**src/rtl/if_fetch_unit.sv**
```systemverilog
// Instruction-fetch front end: issues PC-addressed memory requests, tolerates
// multi-cycle in-order responses, queues results for decode, and handles redirects.
module if_fetch_unit #(
   parameter int unsigned     XLEN     = 64,
   parameter int unsigned     ILEN     = 32,
   parameter int unsigned     FQ_DEPTH = 4,
   parameter logic [XLEN-1:0] PC_START = 64'h8000_0000
) (
   input  logic            clk,
   input  logic            rst,
   input  logic            excp_jmp_ena,
   input  logic [XLEN-1:0] excp_pc,
   input  logic            bj_ena,
   input  logic [XLEN-1:0] new_pc,
   output logic            imem_req_vld,
   input  logic            imem_req_rdy,
   output logic [XLEN-1:0] imem_req_addr,
   input  logic            imem_rsp_vld,
   input  logic [ILEN-1:0] imem_rsp_data,
   output logic            if_vld,
   input  logic            if_rdy,
   output logic [XLEN-1:0] if_pc,
   output logic [ILEN-1:0] if_inst,
   output logic            if_misal
);

   localparam int unsigned    AW      = $clog2(FQ_DEPTH);
   localparam int unsigned    CW      = AW + 1;
   localparam logic [CW-1:0]  DEPTH_C = CW'(FQ_DEPTH);

   logic [XLEN-1:0] pc;
   logic            active;
   logic            halt;
   logic [CW-1:0]   inflight;
   logic [CW-1:0]   drop;

   logic [XLEN-1:0] fq_pc    [FQ_DEPTH];
   logic [ILEN-1:0] fq_inst  [FQ_DEPTH];
   logic            fq_misal [FQ_DEPTH];
   logic [AW-1:0]   fq_rd;
   logic [AW-1:0]   fq_wr;
   logic [CW-1:0]   fq_cnt;

   logic [XLEN-1:0] tag_q [FQ_DEPTH];
   logic [AW-1:0]   tag_rd;
   logic [AW-1:0]   tag_wr;

   logic            redirect;
   logic [XLEN-1:0] target;
   logic            pc_misal;
   logic            credit;
   logic            req_fire;
   logic            rsp_take;
   logic            rsp_push;
   logic            misal_push;
   logic            push;
   logic            pop;
   logic [XLEN-1:0] push_pc;
   logic [ILEN-1:0] push_inst;

   always_comb begin
      redirect   = excp_jmp_ena | bj_ena;
      target     = excp_jmp_ena ? excp_pc : new_pc;
      pc_misal   = (pc[1:0] != 2'b00);
      // Credit covers both outstanding responses and queued entries, so a
      // response always finds a free FIFO slot.
      credit     = ({1'b0, inflight} + {1'b0, fq_cnt}) < {1'b0, DEPTH_C};
      imem_req_vld  = active & ~redirect & ~halt & ~pc_misal & credit;
      imem_req_addr = pc;
      req_fire   = imem_req_vld & imem_req_rdy;
      rsp_take   = imem_rsp_vld & (inflight != '0);
      rsp_push   = rsp_take & ~redirect & (drop == '0);
      misal_push = active & ~redirect & ~halt & pc_misal &
                   (inflight == '0) & (fq_cnt != DEPTH_C);
      push       = rsp_push | misal_push;
      push_pc    = rsp_push ? tag_q[tag_rd] : pc;
      push_inst  = rsp_push ? imem_rsp_data : '0;
      if_vld     = (fq_cnt != '0);
      pop        = if_vld & if_rdy;
      if_pc      = if_vld ? fq_pc[fq_rd]    : '0;
      if_inst    = if_vld ? fq_inst[fq_rd]  : '0;
      if_misal   = if_vld ? fq_misal[fq_rd] : 1'b0;
   end

   always_ff @(posedge clk) begin
      if (!rst) begin
         pc       <= PC_START;
         active   <= 1'b0;
         halt     <= 1'b0;
         inflight <= '0;
         drop     <= '0;
         fq_rd    <= '0;
         fq_wr    <= '0;
         fq_cnt   <= '0;
         tag_rd   <= '0;
         tag_wr   <= '0;
      end else begin
         active   <= 1'b1;
         inflight <= inflight + CW'(req_fire) - CW'(rsp_take);
         if (req_fire) tag_wr <= tag_wr + AW'(1);
         if (rsp_take) tag_rd <= tag_rd + AW'(1);
         if (redirect) begin
            // Everything still outstanding belongs to the old stream.
            pc     <= target;
            halt   <= 1'b0;
            drop   <= inflight - CW'(rsp_take);
            fq_rd  <= '0;
            fq_wr  <= '0;
            fq_cnt <= '0;
         end else begin
            if (req_fire)                  pc   <= pc + XLEN'(4);
            if (misal_push)                halt <= 1'b1;
            if (rsp_take && drop != '0)    drop <= drop - CW'(1);
            if (push)                      fq_wr <= fq_wr + AW'(1);
            if (pop)                       fq_rd <= fq_rd + AW'(1);
            fq_cnt <= fq_cnt + CW'(push) - CW'(pop);
         end
      end
   end

   always_ff @(posedge clk) begin
      if (push) begin
         fq_pc[fq_wr]    <= push_pc;
         fq_inst[fq_wr]  <= push_inst;
         fq_misal[fq_wr] <= misal_push;
      end
      if (req_fire) tag_q[tag_wr] <= pc;
   end

endmodule
```
**config.mk**
```make
export PLATFORM = ihp-sg13g2
export DESIGN_NAME = if_fetch_unit
export DESIGN_NICKNAME = d
export VERILOG_FILES = /design/src/rtl/if_fetch_unit.sv
export SDC_FILE = /design/constraint.sdc
export NUM_CORES = 1
export LEC_CHECK = 0
export BUFFER_PORTS_ARGS = -buffer_cell sg13g2_buf_1
export CELL_PAD_IN_SITES_DETAIL_PLACEMENT = 1
export CELL_PAD_IN_SITES_GLOBAL_PLACEMENT = 1
export CORE_ASPECT_RATIO = 1.25
export CORE_UTILIZATION = 45
export CTS_BUF_LIST = sg13g2_buf_4
export DETAILED_ROUTE_END_ITERATION = 10
export PLACE_DENSITY = 0.86
export SKIP_LAST_GASP = 1
export SLEW_MARGIN = 0
export SYNTH_ARGS = -nofsm -noshare
export SYNTH_HDL_FRONTEND = slang
export SYNTH_SLANG_ARGS = --single-unit
```
**constraint.sdc**
```tcl
create_clock -name clk -period 1.3 [get_ports clk]
set_input_delay 0.13 -clock clk [delete_from_list [all_inputs] [get_ports clk]]
set_output_delay 0.13 -clock clk [all_outputs]
set_load 0.01 [all_outputs]
```
# Word-level counts from Yosys, hierarchy flattened
# Memory sizes are Yosys's and may differ from the RTL's. A register that Yosys moved wholly into a read port is not among the register bits.
# Cells that the tools add are included.
dict set report totals {
  reg_bits 83
  mem_bits_rw 644
  in_bits 167
  output_inout_bits 163
  n_memories 4
}
dict set report op_classes {
  add_sub_neg 12
  magnitude_cmp 1
  n_eq_ne 1
  muxes 23
  bitwise 18
  reduce_logical 10
}
# memory depth width rd rd_ports_with_merged_regs write_ports line
set memory_table {}
lappend memory_table {fq_pc 4 64 1 1 1 37} ;# logic [XLEN-1:0] fq_pc [FQ_DEPTH];
lappend memory_table {tag_q 4 64 1 1 1 44} ;# logic [XLEN-1:0] tag_q [FQ_DEPTH];
lappend memory_table {fq_inst 4 32 1 1 1 38} ;# logic [ILEN-1:0] fq_inst [FQ_DEPTH];
lappend memory_table {fq_misal 4 1 1 1 1 39} ;# logic fq_misal [FQ_DEPTH];
# op n
set ops {}
lappend ops {{64-bit 2-to-1 mux} 5}
lappend ops {{64-bit by 3-bit adder with 64-bit output (second input constant)} 1}
lappend ops {{32-bit 2-to-1 mux} 2}
lappend ops {{2-bit 2-to-1 mux} 8}
lappend ops {{1-bit bitwise AND} 12}
lappend ops {{3-bit nonzero test} 3}
lappend ops {{3-bit by 1-bit subtractor with 3-bit output} 3}
lappend ops {{2-bit by 1-bit adder with 2-bit output (second input constant)} 4}
lappend ops {{3-bit by 1-bit adder with 3-bit output} 2}
lappend ops {{3-bit logical NOT} 2}
lappend ops {{1-bit 2-to-1 mux} 6}
lappend ops {{3-bit 2-to-1 mux} 2}
lappend ops {{2-bit nonzero test} 3}
lappend ops {{3-bit by 3-bit adder with 4-bit output} 1}
lappend ops {{4-bit by 3-bit less-than comparator with 1-bit output (second input constant)} 1}
lappend ops {{1-bit NOT} 4}
lappend ops {{3-bit != test (second input constant)} 1}
lappend ops {{3-bit by 1-bit subtractor with 3-bit output (second input constant)} 1}
lappend ops {{1-bit bitwise OR} 2}
lappend ops {{2-bit OR reduction} 1}
lappend ops {{1-bit logical AND} 1}

# Depth between registers and ports, before layout
dict set report depth {
  depth_word 10
  mapped_depth 12
  ltp_nobuf 6
}

# Worst setup path after synthesis
# OpenSTA, ideal clock, no wires.
dict set report synth_path {
  kind {register -> register}
  from {register pc[26], in the netlist imem_req_addr[26]}
  to {register pc[57], in the netlist imem_req_addr[57]}
  setup_time_ns 0.139
  t_arrival_ns 1.296
  t_required_ns 1.161
  path_slack_ns -0.134
  path_stages_with_launch 11
  path_cell_list {dfrbpq_1 -> buf_8 -> nand3_1 -> buf_4 -> nor4_2 -> buf_8 -> nand4_1 -> buf_4 -> o21ai_1 -> nand2_1 -> a221oi_1}
}
dict set report synth_between {
  elab_chain_len 3
}
# element line
set synth_lines {}
lappend synth_lines {{start: declaration} 31} ;# logic [XLEN-1:0] pc;
lappend synth_lines {{start signal: assignment} 104} ;# pc <= target;
lappend synth_lines {{start signal: assignment} 111} ;# if (req_fire) pc <= pc + XLEN'(4);
lappend synth_lines {{64-bit by 3-bit adder with 64-bit output} 111}
lappend synth_lines {{64-bit 2-to-1 mux} 111}
lappend synth_lines {{64-bit 2-to-1 mux} 102} ;# if (redirect) begin
# Every way passes these cells. The select of a mux whose other input is x is not followed.
# A chain may end at the register's enable or synchronous reset.

# Worst setup path in the final report
dict set report layout_path {
  from {register fq_cnt[0]}
  to {output if_inst[23]}
}
dict set report layout_between {
  elab_chain_len 2
}
# element line
set layout_lines {}
lappend layout_lines {{start: declaration} 42} ;# logic [CW-1:0] fq_cnt;
lappend layout_lines {{start signal: assignment} 116} ;# fq_cnt <= fq_cnt + CW'(push) - CW'(pop);
lappend layout_lines {{3-bit nonzero test} 78} ;# if_vld = (fq_cnt != '0);
lappend layout_lines {{32-bit 2-to-1 mux} 81} ;# if_inst = if_vld ? fq_inst[fq_rd] : '0;
lappend layout_lines {{end: declaration} 23} ;# output logic [ILEN-1:0] if_inst,
# Every way passes these cells.

==> results by group <==
STA
  • Hold Fails Final Rpt: 0
  • Setup-failing EPs final: 870
  • Final period util: 1.41
  • Final WS setup: -0.532 ns
  • Rel. slew slack: 0.865
  • Max-fanout violation count: 1
  • Final Skew: 0.0470 ns
  • Post-layout minimum cycle time: 1.83 ns
  • RSZ-0062 raised after global routing: yes
  • Max Fclk: 0.546 GHz
  • Worst-margin pin slew: 0.339 ns
  • Slew Limit Fails: 0

Final layout
  • Area grow syn2layout: 39.4%
  • Reg area: 35800 µm²
  • Most frequent cells in the layout: tiehi, dfrbpq_1, buf_1
  • Share of cells above drive strength 1: 0.202
  • # fillers: 8419
  • Finished Core Util: 0.632
  • Multi-input logic area: 25900 µm²
  • Post-Layout Inst Area: 90900 µm²
  • Antenna diode count: 0
  • Post-Layout Cell Count: 5112
  • # nets final: 5206
  • Most common cell after layout, fill and taps aside: tiehi

Clock tree
  • CTS max path bufs: 4
  • Clk Latency, worst-skew pair: 0.64 ns
  • H-tree levels: 5
  • Clk root buf: buf_4
  • Cts bufs inserted: 169
  • CTS tree: done
  • Reg clk slew, reported paths: 0.06 ns
  • Number of clock sinks: 731

Global route
  • Antenna violations before repair: 1
  • GRT Total Usage: 0.152
  • Vias in the first global route: 34347
  • First-pass GRT wire length: 298000 µm
  • Grt ovf: 0
  • Largest net degree at the start of global routing: 17

Logic synthesis
  • Synthesized area per cell: 20.7 µm²
  • Post-Syn Area: 65200 µm²
  • Ys flop type: dfrbpq_1
  • Distinct cells, synth: 36
  • YS warnings: 1
  • Synthesized instance count: 3157
  • Synth Register Bits: 731
  • Seq/Total Area, Yosys: 0.549

Status
  • Run status: finished with violations
  • Failing checks: fanout limit, setup timing

Place
  • Dpl cells: 4592
  • Final HPWL DP: 124000 µm
  • Post-place instance area: 77500 µm²
  • PortBufs: 329
  • Gpl congestion: 0.587
  • Post-Place Setup Slack: -0.340 ns

Setup path
  • Critical Setup Path Class: reg -> out
  • Setup crit start kind: flip-flop
  • Worst Setup SP: fq_cnt[0]
  • Peak fanout along the critical path: 8
  • Reg2Reg Launch Point: fq_cnt[2]
  • Data arrival, critical path: 1.70 ns
  • WP data required: 1.17 ns
  • CP endpoint kind: output port

Route
  • Mean routed wirelength per cell: 46.4 µm
  • DR pass1 iterations: 5
  • DR vias/cell: 7.12
  • Top Layer Used: Metal5
  • WL Metal3: 83600 µm
  • Metal4 routed WL: 29100 µm
  • DR vias: 36401
  • Post-Route WL: 237000 µm
  • Post-route ant nets: 0
  • DRC viols: 0
  • DRT iter0 DRCs: 3794
  • Wl on Metal2: 124000 µm

Min path
  • Worst hold start: imem_rsp_data[19]
  • Tightest Hold Check Type: in -> reg

Floorplan
  • Die area: 173000 µm²
  • N_taps: 0
  • Die height: 461 µm
  • Initial Util: 0.453
  • # IOs: 330
  • Core area: 144000 µm²
  • Die width: 376 µm
  • FP Rows: 112

Flow run
  • Max_cap viols: 0

Pwr
  • Cell Pwr Density: 537 nW/µm²
  • Worst vdd rail ir drop: 7650 µV
  • Leak: 3480 nW
-- registers in the layout, summed over array words and instances, names as in the netlist, named ones only --
signal / cells
fq_misal: 4
drop: 3
fq_rd: 2
fq_pc: 256
fq_wr: 2
imem_req_addr: 64
tag_q: 256
inflight: 3
halt: 1
tag_rd: 2
fq_inst: 128
active: 1
tag_wr: 2
fq_cnt: 3
-- worst max-delay path, cell delays in order (launching register included) --
cell and delay, ns:
dfrbpq_2 0.22, nor2_2 0.08, buf_2 0.10, nand2b_2 0.10, buf_8 0.11, buf_16 0.08, buf_16 0.09, buf_16 0.08
and2_1 0.09, buf_2 0.10
-- cell families after synthesis --
kind of cell / Yosys count / synth area share
xor gates and xnor gates: 19 / 0.00423
and+or+nand+nor: 910 / 0.117
other: 1 / 0.000111
buffers and inverters: 380 / 0.0661
AOI/OAI and AO/OA: 724 / 0.106
DFF: 731 / 0.549
muxes: 392 / 0.158
-- synth_stat cells, types with 4 or more instances --
cell type	instances	area, µm²
a21o_1	19	241
a21oi_1	135	1220
a221oi_1	27	392
a22oi_1	53	575
and2_1	114	1030
and3_1	9	114
and4_1	12	174
buf_1	118	856
buf_2	76	689
buf_4	99	1440
buf_8	47	1110
dfrbpq_1	731	35800
inv_1	40	218
mux2_1	231	4190
mux4_1	161	6130
nand2_1	481	3490
nand2b_1	23	209
nand3_1	42	381
nand4_1	28	305
nor2_1	64	464
nor2_2	4	43.5
nor2b_1	67	608
nor3_1	25	227
nor3_2	5	81.6
nor4_1	8	87.1
nor4_2	7	152
o21ai_1	489	4440
or2_1	8	72.6
or3_1	7	88.9
xnor2_1	13	189
xor2_1	6	87.1
-- report_power, final --
part           switching [W]  internal (W)
Combinational        0.00248       0.00231
Sequential          0.000450        0.0314
Clock                0.00690       0.00522
-- repair_timing --
action / CTS / global route
pin swaps: 93 / 176
hold buffers: 166 / 2
resized for setup: 434 / 388
hold endpoints to repair: 204 / 2
setup endpoints to repair: 864 / 887
setup buffers: 69 / 68
-- through the flow --
step | setup TNS (ns) | hold WS (ns) | power, W
4_1_cts | -154.39 | 0.00311 | 0.0469
6_report | -309.78 | 0.0747 | 0.0488
2_1_floorplan | -14.16 | 0.162 | 0.0344
3_3_place_gp | -69.74 | 0.264 | 0.0355
3_5_place_dp | -113.27 | 0.269 | 0.0357
5_1_grt | -379.85 | -0.0467 | 0.0497
-- metal layers --
layer   track usage  vias up
Metal1            -    15033
Metal2        0.417    18374
Metal3        0.193     2932
Metal4       0.0226       62
Metal5            0        -
-- layout make-up --
class                      instances  area share
sequential                       731       0.394
clock buffer                     177      0.0283
clock inverter                    67     0.00433
multi-input combinational       2045       0.284
timing repair buffer            1321       0.228
tie                              731      0.0584
inverter                          40     0.00239
-- worst paths after layout --
path | end | slack, ns | depth (start not counted)
setup / recovery | if_inst[23] | -0.53 | 9
hold / removal | fq_inst[2][19] | 0.07 | 4
setup reg to reg | tag_q[3][11] | -0.51 | 10
hold reg to reg | fq_pc[0][0] | 0.29 | 2
No activity file was read; power rests on OpenSTA's default activity.
